==> config.mk <==
export PLATFORM = asap7
export DESIGN_NAME = or_share_arbiter_flat
export DESIGN_NICKNAME = d
export VERILOG_FILES = /design/src/rtl/or_share_arbiter_if.sv /design/src/rtl/or_share_arbiter.sv /design/src/flat_wrapper.sv
export SDC_FILE = /design/constraint.sdc
export NUM_CORES = 1
export LEC_CHECK = 0
export BUFFER_PORTS_ARGS = -buffer_cell BUFx2_ASAP7_75t_R
export CORE_UTILIZATION = 47
export CORNER = WC
export DETAILED_ROUTE_END_ITERATION = 8
export MAX_ROUTING_LAYER = M5
export PLACE_DENSITY = 0.78
export SYNTH_ARGS = -nofsm -noshare
export SYNTH_HDL_FRONTEND = slang
export SYNTH_SLANG_ARGS = --single-unit
==> constraint.sdc <==
# times in ps, capacitances in fF
create_clock -name CLK -period 410 [get_ports CLK]
set_input_delay 41 -clock CLK [delete_from_list [all_inputs] [get_ports CLK]]
set_output_delay 41 -clock CLK [all_outputs]
set_load 2 [all_outputs]
==> src/rtl/or_share_arbiter_if.sv <==
// Bus between the requesters, the shared 74x32 OR package and or_share_arbiter.
//   REQ        : per-requester request, bit i = requester i (level-sensitive)
//   A_IN/B_IN  : operands, requester i on bits [4i+3:4i]
//   OR_A/OR_B  : registered operands driven onto the shared gate
//   OR_Y       : combinational output of the shared gate
//   GNT/ACK    : one-hot grant / one-cycle one-hot completion pulse
//   Y/ID       : captured result and index of the requester it belongs to
//   BUSY       : arbiter is in a transaction
// The slave modport is the arbiter's view; master is the surrounding logic.
interface or_share_arbiter_if;
  logic [3:0]  REQ;
  logic [15:0] A_IN;
  logic [15:0] B_IN;
  logic [3:0]  OR_A;
  logic [3:0]  OR_B;
  logic [3:0]  OR_Y;
  logic [3:0]  GNT;
  logic [3:0]  ACK;
  logic [3:0]  Y;
  logic [1:0]  ID;
  logic        BUSY;

  modport slave (
    input  REQ, A_IN, B_IN, OR_Y,
    output OR_A, OR_B, GNT, ACK, Y, ID, BUSY
  );

  modport master (
    output REQ, A_IN, B_IN, OR_Y,
    input  OR_A, OR_B, GNT, ACK, Y, ID, BUSY
  );
endinterface

==> src/rtl/or_share_arbiter.sv <==
// Round-robin arbiter/sequencer sharing one external 4-bit OR gate among four
// requesters. The winner's operands are registered onto the gate, held for
// SETTLE cycles, then the gate output is captured into Y with a one-cycle ACK.
// Ports:
//   CLK    : system clock, rising edge
//   CLR_n  : asynchronous active-low reset
//   bus    : or_share_arbiter_if.slave (REQ, A_IN, B_IN, OR_Y in;
//            OR_A, OR_B, GNT, ACK, Y, ID, BUSY out)
// Parameter:
//   SETTLE : cycles operands are held on the gate before capture (1..15)
module or_share_arbiter #(
  parameter int SETTLE = 2
) (
  input  logic                  CLK,
  input  logic                  CLR_n,
  or_share_arbiter_if.slave     bus
);

  if (SETTLE < 1 || SETTLE > 15) begin : g_settle_range
    $error("or_share_arbiter: SETTLE must be in 1..15");
  end

  localparam logic [3:0] SETTLE_M1 = 4'(SETTLE - 1);

  typedef enum logic [1:0] {
    IDLE = 2'd0,
    WAIT = 2'd1,
    DONE = 2'd2
  } state_t;

  state_t     state_q, state_d;
  logic [3:0] cnt_q,   cnt_d;
  logic [1:0] ptr_q,   ptr_d;
  logic [1:0] win_q,   win_d;
  logic [3:0] gnt_q,   gnt_d;
  logic [3:0] ack_q,   ack_d;
  logic [3:0] or_a_q,  or_a_d;
  logic [3:0] or_b_q,  or_b_d;
  logic [3:0] y_q,     y_d;
  logic [1:0] id_q,    id_d;

  logic       win_valid;
  logic [1:0] win_sel;

  // Rotating priority: scan from the highest offset down so the lowest
  // offset from the pointer is the last (winning) assignment.
  always_comb begin
    win_valid = 1'b0;
    win_sel   = ptr_q;
    for (int i = 3; i >= 0; i--) begin
      if (bus.REQ[ptr_q + 2'(i)]) begin
        win_valid = 1'b1;
        win_sel   = ptr_q + 2'(i);
      end
    end
  end

  always_comb begin
    // NOTE: every variable gets its hold value first, so no path through the
    // case below can leave one unassigned and infer a latch.
    state_d = state_q;
    cnt_d   = cnt_q;
    ptr_d   = ptr_q;
    win_d   = win_q;
    gnt_d   = gnt_q;
    ack_d   = ack_q;
    or_a_d  = or_a_q;
    or_b_d  = or_b_q;
    y_d     = y_q;
    id_d    = id_q;

    unique case (state_q)
      IDLE: begin
        if (win_valid) begin
          win_d   = win_sel;
          gnt_d   = 4'b0001 << win_sel;
          // Operands are frozen here; later A_IN/B_IN changes are ignored.
          or_a_d  = bus.A_IN[{win_sel, 2'b00} +: 4];
          or_b_d  = bus.B_IN[{win_sel, 2'b00} +: 4];
          cnt_d   = SETTLE_M1;
          state_d = WAIT;
        end
      end
      WAIT: begin
        // REQ is not looked at: a dropped request still completes.
        if (cnt_q == 4'd0) begin
          y_d     = bus.OR_Y;
          id_d    = win_q;
          ack_d   = 4'b0001 << win_q;
          state_d = DONE;
        end else begin
          cnt_d = cnt_q - 4'd1;
        end
      end
      DONE: begin
        ack_d   = 4'b0000;
        gnt_d   = 4'b0000;
        ptr_d   = win_q + 2'd1;
        state_d = IDLE;
      end
      default: state_d = IDLE;
    endcase
  end

  // All state is plain registers, so the whole block clears on reset and an
  // aborted transaction can never produce an ACK afterwards.
  always_ff @(posedge CLK or negedge CLR_n) begin
    if (!CLR_n) begin
      state_q <= IDLE;
      cnt_q   <= '0;
      ptr_q   <= '0;
      win_q   <= '0;
      gnt_q   <= '0;
      ack_q   <= '0;
      or_a_q  <= '0;
      or_b_q  <= '0;
      y_q     <= '0;
      id_q    <= '0;
    end else begin
      // NOTE: non-blocking assignments make every register update from the
      // pre-edge values, independent of statement order.
      state_q <= state_d;
      cnt_q   <= cnt_d;
      ptr_q   <= ptr_d;
      win_q   <= win_d;
      gnt_q   <= gnt_d;
      ack_q   <= ack_d;
      or_a_q  <= or_a_d;
      or_b_q  <= or_b_d;
      y_q     <= y_d;
      id_q    <= id_d;
    end
  end

  assign bus.OR_A = or_a_q;
  assign bus.OR_B = or_b_q;
  assign bus.GNT  = gnt_q;
  assign bus.ACK  = ack_q;
  assign bus.Y    = y_q;
  assign bus.ID   = id_q;
  assign bus.BUSY = (state_q != IDLE);

endmodule

==> src/flat_wrapper.sv <==
// flat-port wrapper written by rule: the top's interface ports become plain ports
module or_share_arbiter_flat 
#(
  parameter int SETTLE = 2
)
  (CLK, CLR_n, bus_REQ, bus_A_IN, bus_B_IN, bus_OR_Y, bus_OR_A, bus_OR_B, bus_GNT, bus_ACK, bus_Y, bus_ID, bus_BUSY);
  or_share_arbiter_if bus_i ();
  input  logic CLK;
  input  logic CLR_n;
  input wire logic [$bits(bus_i.REQ)-1:0] bus_REQ;
  input wire logic [$bits(bus_i.A_IN)-1:0] bus_A_IN;
  input wire logic [$bits(bus_i.B_IN)-1:0] bus_B_IN;
  input wire logic [$bits(bus_i.OR_Y)-1:0] bus_OR_Y;
  output wire logic [$bits(bus_i.OR_A)-1:0] bus_OR_A;
  output wire logic [$bits(bus_i.OR_B)-1:0] bus_OR_B;
  output wire logic [$bits(bus_i.GNT)-1:0] bus_GNT;
  output wire logic [$bits(bus_i.ACK)-1:0] bus_ACK;
  output wire logic [$bits(bus_i.Y)-1:0] bus_Y;
  output wire logic [$bits(bus_i.ID)-1:0] bus_ID;
  output wire logic [$bits(bus_i.BUSY)-1:0] bus_BUSY;
  assign bus_i.REQ = bus_REQ;
  assign bus_i.A_IN = bus_A_IN;
  assign bus_i.B_IN = bus_B_IN;
  assign bus_i.OR_Y = bus_OR_Y;
  assign bus_OR_A = bus_i.OR_A;
  assign bus_OR_B = bus_i.OR_B;
  assign bus_GNT = bus_i.GNT;
  assign bus_ACK = bus_i.ACK;
  assign bus_Y = bus_i.Y;
  assign bus_ID = bus_i.ID;
  assign bus_BUSY = bus_i.BUSY;
  or_share_arbiter #(.SETTLE(SETTLE)) u_core (.CLK(CLK), .CLR_n(CLR_n), .bus(bus_i));
endmodule
* Yosys cells after proc, flatten, opt, wreduce, memory -nomap -nowiden *
Cells that the tools add are included.

word-level totals
  bits of input ports = 42
  word-level logic and storage cells = 66
  output and inout port bits = 23
  flip-flop bits (word level) = 32

operators by class
  eq/ne operators = 5
  reductions and logical operators = 12
  shift-type cells = 4
  magnitude comparators = 4
  muxes and demuxes = 26
  $add $sub $neg = 5

operators by type and width
  kind                                                                      count
  16-bit by 5-bit variable part select with 4-bit output                    2
  4-bit one-hot mux with 2 select lines                                     3
  4-bit two-way mux                                                         4
  2-bit by 3-bit < comparator with 1-bit output (second input constant)     4
  2-bit two-way mux                                                         6
  2-bit AND reduction                                                       5
  1-bit binary-select mux with 2-bit select                                 4
  1-bit two-way mux                                                         8
  2-bit nonzero test                                                        4
  1-bit by 2-bit left shift with 4-bit output (first input constant)        2
  2-bit by 1-bit adder with 2-bit output (second input constant)            2
  2-bit adder (second input constant)                                       2
  4-bit logical NOT                                                         1
  2-bit by 1-bit inequality test with 1-bit output (second input constant)  2
  2-bit one-hot mux with 2 select lines                                     1
  4-bit by 1-bit subtractor with 4-bit output (second input constant)       1
  3-bit AND reduction                                                       1
  2-bit by 1-bit == test with 1-bit output (second input constant)          1
  2-bit == test (second input constant)                                     1
  2-bit logical NOT                                                         1
  2-bit inequality test (second input constant)                             1

* Depth between registers and ports, before layout *
Gate-level depths: netlist of the first run.

  word-level depth = 10
  depth in mapped cells = 9
  mapped depth without buffers = 7

* Worst setup path before layout of the first run *
OpenSTA, ideal clock, no wires.

  kind = reg2reg
  start point = register u_core.ptr_q[0]
  end point = register u_core.or_a_q[2], in the netlist u_core.bus.OR_A[2]
  buffers on the path = 2
  setup slack = -6.9 ps
  setup time = 13.0 ps
  arrival time = 403.9 ps
  data required time = 397.0 ps
  stages on the path, launching flop included = 9
  period minus slack after synthesis = 416.9 ps
  cells stage by stage = DFFASRHQNx1 AO21x1 AO221x1 OA21x2 BUFx6f BUFx3 AND3x1 OA21x2 AO221x1

between the ends
  word-level cells in the longest chain between the ends = 8
  elaborated cells between the ends (all ways) = 21
  classes of those cells = add/sub (3); shift (1); mux (16); reduce/logical (1)

ends and longest elaborated chain
  what                                                                                           RTL line                                        text
  from (decl)                                                                                    or_share_arbiter.sv:33                          logic [1:0] ptr_q, ptr_d;
  from (signal assigned)                                                                         or_share_arbiter.sv:124                         ptr_q <= ptr_d;
  2-bit adder                                                                                    or_share_arbiter.sv:51, or_share_arbiter.sv:53
  1-bit binary-select mux with 2-bit select                                                      or_share_arbiter.sv:51                          if (bus.REQ[ptr_q + 2'(i)]) begin
  1-bit two-way mux (implied by the code)                                                        or_share_arbiter.sv:51
  2-bit two-way mux or 1-bit two-way mux (tied branches) (4 in series)                           or_share_arbiter.sv:51
  16-bit by 5-bit variable part select with 4-bit output or 2-bit AND reduction (tied branches)  --
  to (signal assigned)                                                                           or_share_arbiter.sv:128                         or_a_q <= or_a_d;
  to (decl)                                                                                      or_share_arbiter.sv:37                          logic [3:0] or_a_q, or_a_d;

Several ways; a longest one is shown, not always the timed one. The select of a mux whose other input is x is not followed.
A chain may end at the register's enable or synchronous reset.

* Worst setup path after layout of the first run *
  start point = register u_core.ptr_q[1]
  end point = register u_core.or_a_q[3], in the netlist u_core.bus.OR_A[3]

Same word-level chain as after synthesis.

==> results of run 1 <==
worst max-delay path, delay by kind of cell, from the launching register on:
kind	cells	cell delay [ps]
compound gates	4	191
buf+inv	3	88
flops	1	101
simple gates	1	30
flip-flops by register name (all words and copies together) (netlist names):
register and flops:
u_core.win_q 2, u_core.state_q 2, u_core.bus.Y 4, u_core.ptr_q 2, u_core.bus.ID 2, u_core.bus.ACK 4
u_core.bus.OR_B 4, u_core.bus.GNT 4, u_core.bus.OR_A 4, u_core.cnt_q 4
power breakdown:
group,total [mW],switching [mW],internal (mW)
Sequential,0.129,0.0162,0.113
Combinational,0.257,0.131,0.126
Clock,0.0449,0.0246,0.0204
layer usage:
metal | vias to the layer above | share of wire [%] | track usage, %
M5 | 0 | 4.3 | 2.649
M4 | 30 | 11 | 3.084
M6 | 0 | 0 | -
M7 | - | 0 | -
M2 | 1164 | 37 | 16.93
M1 | 875 | - | -
M3 | 159 | 47 | 16.01
layout by cell type (no fill, tap or decap), types with 6 or more instances in the layout:
cell type	count
NAND2x1	8
OR3x1	6
BUFx3	6
DFFASRHQNx1	32
NOR2x1	6
BUFx2	84
AND2x2	16
AND3x1	16
AO221x1	9
TIEHIx1	32
AO21x1	15
INVx1	32
OA21x2	13
repair_timing:
action                                  4_1_cts  5_1_grt
gates resized for setup                       1        3
cloned                                        1        0
endpoints found under the setup margin        8        8
setup buffers                                 5        0
pin swaps                                     4        2
hold endpoints to repair                     19        3
hold buffers                                  1        3
worst max-delay path by stage:
| stage | endpoint | slack (ps) | cells past startpoint |
|---|---|---|---|
| global route | u_core.bus.OR_A[2] | -13 | 8 |
| CTS | u_core.bus.OR_A[3] | -0.6 | 8 |
| floorplan | u_core.bus.OR_A[2] | 4 | 8 |
| finish | u_core.bus.OR_A[3] | -4 | 8 |
| global placement | u_core.bus.OR_A[1] | -11 | 6 |
| detailed placement | u_core.bus.OR_A[1] | -15 | 6 |
layout make-up:
| type | instances | area, µm² | share of cell area, % |
|---|---|---|---|
| sequential | 32 | 12.13 | 33.17 |
| multi-input combinational | 121 | 12.70 | 34.73 |
| timing repair buffer | 85 | 6.357 | 17.38 |
| tie | 32 | 1.400 | 3.828 |
| inverter | 35 | 1.633 | 4.466 |
| tap | 56 | 1.633 | 4.466 |
| clock inverter | 1 | 0.07290 | 0.1994 |
| clock buffer | 7 | 0.6415 | 1.754 |
cells by family after synthesis:
family / Yosys count / synth area share, %
buffers and inverters: 48 / 10.65
other: 1 / 0.1582
AO/OA/AOI/OAI: 61 / 25.95
flip-flops: 32 / 43.88
AND/OR/NAND/NOR: 59 / 19.36
==> reports/results.ini, run 1 <==
[worst_setup_path]
r2r-start=u_core.ptr_q[1]
cp_common_cell=BUFx3
reg2regPathDepth=8
startpoint=u_core.ptr_q[1]
reg2reg_slack_ps=-4
critPathKind=reg2reg
worstPathRequired_ps=483
crit_fanout=4
max_stage_delay_ps=101
cp_data_arrival_time_ps=486
slowest_stage=DFFASRHQNx1
worstSetupEndpointType=register
path_cells=BUFx3 -> INVx4 -> AO22x2 -> AO222x2 -> BUFx3 -> AND2x2 -> OA21x2 -> OA22x2
reg2reg_to=u_core.bus.OR_A[3]
startpoint_type=register

[drt]
drc_errors=0
m4WireLength_um=66
wl_m2_um=214
dr_wl_m3_um=274
drt_wl_total_um=581
num_vias=2228
ant_nets=0
avgViaCountPerCell=6.038
dr.pass1.iters=2
wire_per_inst_um=1.575
drt_iter0_drc=37

[cts]
clock_path_buffers=2
clkSlewWorstSetupHoldPaths_ps=48
clock_latency_ps=76
cts_tree=built
h-tree-depth=2
cts_made_buffers=5
root_buffer=BUFx2
clkSinkCount=32

[timing]
post-route-period-util_pct=100.9
final_hold_viol_count=0
max_freq_ghz=2.418
hold_ws_ps=4.915
worst_pin_slew_ps=219.6
finalSetupViolCount=8
max_slew_margin_pct=31.37
setup_ws_ps=-3.554
finalCriticalPeriod_ps=413.6
rsz0062_at_grt=yes
fin_setup_tns_ps=-17.64
drv_slew=0
skew_ps=7.735

[outcome]
status=finished, violations left
failed_checks=setup timing

[floorplanning]
start_util_pct=48.02
die_width_um=9.669
rows=28
core_um2=57.56
dieArea_um2=93.49
dieHeight_um=9.669
io_pins=65

[cells_and_area]
fin_cells=369
diodes=0
nets=354
fin_area_um2=36.57
finalCoreUtilization_pct=63.53
final_layout_size_suffix_gt1_share_pct=43.77
areaGrowthSynthToFinish_pct=32.28
fill_cells=335

[power_and_ir_drop]
p_leak_nw=344.1
power_mw=0.4306
vdd_drop_max_uv=2672
power.density_nw_per_um2=11780

[place]
portBuffers=64
placed_cell_area_um2=34.88
dp_cells=351
gp_congestion=0.6007
place_hpwl_um=448
pre_cts_slack_ps=-15.30

[global_routing]
grt_util_all_layers_pct=10.32
grt_pass1_wl_um=921
first_global_vias=2134
grt_max_degree=33
gr-total-overflow=0

[synthesis]
ys_types=32
synth_top_area_share_pct=43.88
synthTopCellsByCount=DFFASRHQNx1 (32), INVx1 (32), AND2x2 (16), AND3x1 (16), AO21x1 (15)
synth_warnings=1
synth_area_um2=27.64
yosysSeqAreaShare_pct=43.88
synth_largest_area_cell=DFFASRHQNx1
synthArstFlopShare_pct=100.0
synth-main-ff-cell=DFFASRHQNx1
syn_inst=201
yosys_register_bits=32
synth.avg_cell_area_um2=0.1375
ys_top_cells_by_area=DFFASRHQNx1 (44%), AND2x2 (5.1%), AND3x1 (5.1%), INVx1 (5.1%), AO21x1 (4.7%)

[worst_hold_path]
min-delay-start=bus_OR_Y[0]
holdPathStages=3
hold_path_end=u_core.bus.Y[0]
hold_path.class=in2reg

[run]
max-cap-violations=0

Note: power is estimated with default switching activity, not from simulation.
==> run 2, diff against run 1 <==
--- a/config.mk
+++ b/config.mk
@@ -10,7 +10,8 @@
 export CORNER = WC
 export DETAILED_ROUTE_END_ITERATION = 8
 export MAX_ROUTING_LAYER = M5
-export PLACE_DENSITY = 0.78
+export PLACE_DENSITY = 0.77
+export SKIP_CTS_REPAIR_TIMING = 1
 export SYNTH_ARGS = -nofsm -noshare
 export SYNTH_HDL_FRONTEND = slang
 export SYNTH_SLANG_ARGS = --single-unit
==> run 2 against run 1 <==
  * The flow still finishes with violations (setup timing)
  * Sequential cell count unchanged
  * Die area unchanged
  * Non-clock buffer count decreased by 2
  * Sequential power about the same
  * Highest routed layer unchanged
==> reports/results.ini, run 2 (synthesis results as in run 1) <==
[cells_and_area]
nets=351  ; -0.85%
fill_cells=310  ; -7.5%
areaGrowthSynthToFinish_pct=31.54
layout_common_cells=BUFx2 (86), INVx1 (32), DFFASRHQNx1 (32), TIEHIx1 (32)
multi_input_area_um2=12.66  ; -0.34%
regArea_um2=12.13  ; unchanged
layout_commonest_cell=BUFx2
final_layout_size_suffix_gt1_share_pct=43.55  ; -0.22 points
finalCoreUtilization_pct=63.17  ; -0.35 points
diodes=0  ; unchanged
fin_area_um2=36.36  ; -0.56%

[global_routing]
use_m2_pct=16.88  ; -0.049 points
grt_max_degree=33  ; unchanged
use_m4_pct=2.993  ; -0.091 points
grt_pass1_wl_um=882  ; -4.2%
busiest_layer=M2
grt_util_all_layers_pct=9.797  ; -0.52 points
first_global_vias=2046  ; -4.1%
m3_usage_pct=14.48  ; -1.5 points
gr-total-overflow=0  ; unchanged

[drt]
dr_wl_m3_um=257  ; -6.2%
ant_nets=0  ; unchanged
avgViaCountPerCell=5.992  ; -0.76%
drt_iter0_drc=95  ; +160%
m4WireLength_um=71  ; +7.6%
drc_errors=0  ; unchanged
wire_per_inst_um=1.546  ; -1.8%
drt_wl_total_um=566  ; -2.6%
dr.pass1.iters=4  ; +2
num_vias=2193  ; -1.6%
wl_m2_um=210  ; -1.9%

[place]
portBuffers=64  ; unchanged
place_hpwl_um=434.5  ; -3.0%
gp_congestion=0.6319  ; +5.2%
placed_cell_area_um2=35.01  ; +0.38%

[timing]
hold_ws_ps=17.41  ; +12.50 ps
final_hold_viol_count=0  ; unchanged
skew_ps=8.034  ; +0.2990 ps
finalSetupViolCount=6  ; -2
rsz0062_at_grt=yes
max_freq_ghz=2.428  ; +0.41%
worst_pin_slew_ps=215.9  ; -3.663 ps
max_slew_margin_pct=32.52  ; +1.1 points
drv_slew=0  ; unchanged
post-route-period-util_pct=100.5  ; -0.41 points
finalCriticalPeriod_ps=411.9  ; -1.694 ps
setup_ws_ps=-1.860  ; +1.694 ps

[worst_setup_path]
worstPathRequired_ps=478  ; -5 ps
path_cells=BUFx6f -> INVx4 -> AO22x2 -> AO222x2 -> BUFx6f -> AND3x1 -> OA21x2 -> AO221x1
cp_data_arrival_time_ps=480  ; -6 ps
startpoint=u_core.ptr_q[1]
startpoint_type=register
slowest_stage=DFFASRHQNx1
r2r-start=u_core.ptr_q[1]
worstSetupEndpointType=register
cp_common_cell=BUFx6f
max_stage_delay_ps=94  ; -7 ps
crit_fanout=8  ; +4
critPathKind=reg2reg
path_buf_inv=3  ; unchanged
crit_family=compound AO/OA/AOI/OAI gates

[power_and_ir_drop]
p_switching_mw=0.1708  ; -0.33%
p_leak_nw=340.5  ; -1.1%
power.share.switching_pct=40.16  ; +0.36 points
p_comb_share_pct=59.3  ; -0.3 points
power_mw=0.4253  ; -1.2%
p_int_mw=0.2542  ; -1.8%
vdd_drop_max_uv=2917  ; +9.1%
p_clk_share_pct=10.1  ; -0.3 points
power.density_nw_per_um2=11700  ; -0.67%
seqPwrFrac_pct=30.6  ; +0.6 points

[floorplanning]
start_util_pct=48.02  ; unchanged
core_um2=57.56  ; unchanged
die_width_um=9.669  ; unchanged
rows=28  ; unchanged
io_pins=65  ; unchanged
dieArea_um2=93.49  ; unchanged
dieHeight_um=9.669  ; unchanged

[worst_hold_path]
hold_path.class=in2async

[outcome]
failed_checks=setup timing
status=finished, violations left

[cts]
root_buffer=BUFx2
clock_latency_ps=76  ; about the same
cts_tree=built
h-tree-depth=2  ; unchanged
cts_made_buffers=5  ; unchanged
clkSlewWorstSetupHoldPaths_ps=49  ; about the same
clock_path_buffers=2  ; unchanged
clkSinkCount=32  ; unchanged

[run]
max-cap-violations=0  ; unchanged

run 2: cell count changes in the layout (fill, tap and decap cells not counted):
cell / change
BUFx10: -1
BUFx2: +2
BUFx3: -5
BUFx6f: +1
BUFx8: +1
INVx3: -1
INVx4: +1
NOR2x1: -1
NOR2x2: +1
OA21x2: -1
run 2: through the flow:
step	std cells	setup TNS (ps)	setup slack [ps]
after floorplan	232	0	4.202
after global placement	351	-0.3135	-0.2182
after detailed placement	351	-3.272	-1.136
after CTS	359	-34.95	-10.44
after global routing	366	-74.87	-10.70
final	366	-4.378	-1.860
run 2: layer usage:
metal	up-vias	part of all wire [%]
M1	867	-
M2	1153	37
M3	148	45
M4	25	13
M5	0	4.8
M6	0	0
M7	-	0
run 2: path summary, 6_finish.rpt:
| path | to | slack (ps) | depth (start not counted) |
|---|---|---|---|
| worst max-delay path | u_core.bus.OR_B[0] | -2 | 8 |
| worst min-delay path | u_core.bus.OR_A[0] | 17 | 2 |
| worst max register to register | u_core.bus.OR_B[0] | -2 | 8 |
| worst min register to register | u_core.bus.ACK[3] | 97 | 2 |
| max in group asynchronous | u_core.ptr_q[1] | 337 | 2 |
| min in group CLK | u_core.bus.OR_B[1] | 26 | 3 |
run 2: cell type report:
type	count	share of cell area (%)
Clock inverter	1	0.2406
Multi-Input combinational cell	120	34.80
Clock buffer	7	1.684
Timing Repair Buffer	83	17.08
Sequential cell	32	33.36
Tie cell	32	3.849
Tap cell	56	4.491
Inverter	35	4.491
run 2: worst reg2reg max path, stage by stage, from the launching register on:
cell	delay, ps
DFFASRHQNx1	94
BUFx6f	37
INVx4	13
AO22x2	39
AO222x2	79
BUFx6f	38
AND3x1	25
OA21x2	35
AO221x1	46
run 2: power by group through the flow:
stage | combinational, mW | sequential [mW] | clock (mW)
floorplan | 0.201 | 0.129 | 0
global placement | 0.245 | 0.132 | 0
detailed placement | 0.247 | 0.132 | 0
CTS | 0.248 | 0.130 | 0.0440
global route | 0.265 | 0.132 | 0.0464
finish | 0.252 | 0.130 | 0.0431
==> run 3, diff against run 2 <==
--- a/config.mk
+++ b/config.mk
@@ -6,11 +6,11 @@
 export NUM_CORES = 1
 export LEC_CHECK = 0
 export BUFFER_PORTS_ARGS = -buffer_cell BUFx2_ASAP7_75t_R
-export CORE_UTILIZATION = 47
+export CORE_UTILIZATION = 41
 export CORNER = WC
 export DETAILED_ROUTE_END_ITERATION = 8
 export MAX_ROUTING_LAYER = M5
-export PLACE_DENSITY = 0.77
+export PLACE_DENSITY = 0.69
 export SKIP_CTS_REPAIR_TIMING = 1
 export SYNTH_ARGS = -nofsm -noshare
 export SYNTH_HDL_FRONTEND = slang
==> run 3 against run 2 <==
  * The flow still finishes with violations (setup timing)
  * Non-clock buffer count up 5
  * Clock-buffer cell count unchanged
  * Utilization decreased by 7.3 points
  * Power up 2.2%
  * Sequential cell count is the same
  * Combinational power increased by 2%
  * Via count rose by 1.5%
  * Clock skew up 0.33 ps
  * Final cell count grew 2.5%
  * Largest power group unchanged
==> reports/results.ini, run 3 (synthesis results as in run 1) <==
[timing]
setup_ws_ps=-9.268  ; -7.408 ps
max_freq_ghz=2.385  ; -1.8%
finalCriticalPeriod_ps=419.3  ; +7.408 ps
worst_pin_slew_ps=219.9  ; +3.904 ps
finalSetupViolCount=8  ; +2
final_hold_viol_count=0  ; unchanged
fin_setup_tns_ps=-58.83  ; -54.46 ps
skew_ps=8.369  ; +0.3342 ps
rsz0062_at_grt=yes
max_slew_margin_pct=31.30  ; -1.2 points
post-route-period-util_pct=102.3  ; +1.8 points
drv_slew=0  ; unchanged

[cts]
cts_tree=built
clkSinkCount=32  ; unchanged
h-tree-depth=2  ; unchanged
clock_latency_ps=77  ; about the same
clock_path_buffers=2  ; unchanged
root_buffer=BUFx2
cts_made_buffers=5  ; unchanged
clkSlewWorstSetupHoldPaths_ps=47  ; -2 ps

[outcome]
failed_checks=setup timing
status=finished, violations left

[global_routing]
grt_pass1_wl_um=897  ; +1.7%
first_global_vias=2062  ; +0.78%
grt_max_degree=33  ; unchanged
grt_util_all_layers_pct=8.866  ; -0.93 points
gr-total-overflow=0  ; unchanged

[cells_and_area]
areaGrowthSynthToFinish_pct=33.60
diodes=0  ; unchanged
layout_commonest_cell=BUFx2
layout_common_cells=BUFx2 (87), INVx1 (32), DFFASRHQNx1 (32), TIEHIx1 (32)
finalCoreUtilization_pct=55.92  ; -7.3 points
nets=356  ; +1.4%
final_layout_size_suffix_gt1_share_pct=44.13  ; +0.58 points

[worst_setup_path]
crit_fanout=8  ; unchanged
reg2reg_to=u_core.bus.OR_B[1]
r2r-start=u_core.ptr_q[1]
worstSetupEndpointType=register
cp_data_arrival_time_ps=491  ; +11 ps
startpoint_type=register
reg2regPathDepth=7  ; -1
critPathKind=reg2reg
reg2reg_slack_ps=-9  ; -7 ps
worstPathRequired_ps=481  ; +3 ps

[drt]
ant_nets=0  ; unchanged
dr.pass1.iters=4  ; unchanged
num_vias=2225  ; +1.5%
drt_iter0_drc=43  ; -55%
drc_errors=0  ; unchanged
avgViaCountPerCell=5.933  ; -0.98%
wire_per_inst_um=1.536  ; -0.68%
drt_wl_total_um=576  ; +1.8%

[power_and_ir_drop]
vdd_drop_max_uv=2772  ; -4.9%
power.density_nw_per_um2=11770  ; +0.64%
power_mw=0.4347  ; +2.2%
p_leak_nw=348.3  ; +2.3%

[floorplanning]
start_util_pct=41.86  ; -6.2 points
rows=30  ; +7.1%
dieArea_um2=104.3  ; +12%
io_pins=65  ; unchanged
core_um2=66.05  ; +15%
die_width_um=10.21  ; +5.6%
dieHeight_um=10.21  ; +5.6%

[run]
max-cap-violations=0  ; unchanged

[place]
place_hpwl_um=444.4  ; +2.3%
gp_congestion=0.5743  ; -9.1%
portBuffers=64  ; unchanged
pre_cts_slack_ps=-7.691  ; -6.555 ps

[worst_hold_path]
hold_path.class=in2async

## run 3: routing by layer
metal	track usage (%)	vias to the layer above	wire (µm)
M1	-	877	-
M2	15.23	1177	212
M3	12.94	133	261
M4	2.564	38	67
M5	2.752	0	35
M6	-	0	0
M7	-	-	0
## run 3: stage by stage
step	std cells	area, µm²	hold slack (ps)
2_1_floorplan	232	29.06	12.75
3_3_place_gp	360	35.46	93.57
3_5_place_dp	360	35.46	92.45
4_1_cts	368	36.17	-0.9610
5_1_grt	375	36.93	18.87
6_report	375	36.93	19.32
## run 3: worst max path at each step
stage                    startpoint            endpoint  slack, ps  depth (start not counted)
floorplan           u_core.ptr_q[0]  u_core.bus.OR_A[2]          4                          8
global placement    u_core.ptr_q[0]  u_core.bus.OR_B[2]         -5                          6
detailed placement  u_core.ptr_q[1]  u_core.bus.OR_B[0]         -8                          7
CTS                 u_core.ptr_q[1]  u_core.bus.OR_B[0]        -15                          7
global route        u_core.ptr_q[1]  u_core.bus.OR_A[0]        -22                          7
finish              u_core.ptr_q[1]  u_core.bus.OR_B[1]         -9                          7
## run 3: area by class of cell
type                            count  area [µm²]
Timing Repair Buffer               88       6.663
Inverter                           35       1.633
Tie cell                           32       1.400
Multi-Input combinational cell    120       12.64
Tap cell                           60       1.750
Clock inverter                      1     0.07290
Fill cell                         389       29.12
Clock buffer                        7      0.6415
Sequential cell                    32       12.13
## run 3: report_power, final
part / switching, mW / internal, mW
clock: 0.0248 / 0.0204
combinational: 0.130 / 0.128
sequential: 0.0188 / 0.113
total: 0.173 / 0.261
## run 3: critical path: stages, from the launching register on
cell         delay (ps)
DFFASRHQNx1         131
INVx4                23
AO22x1               41
AO222x2              77
BUFx6f               38
AND3x1               25
OA21x2               35
AO221x1              47
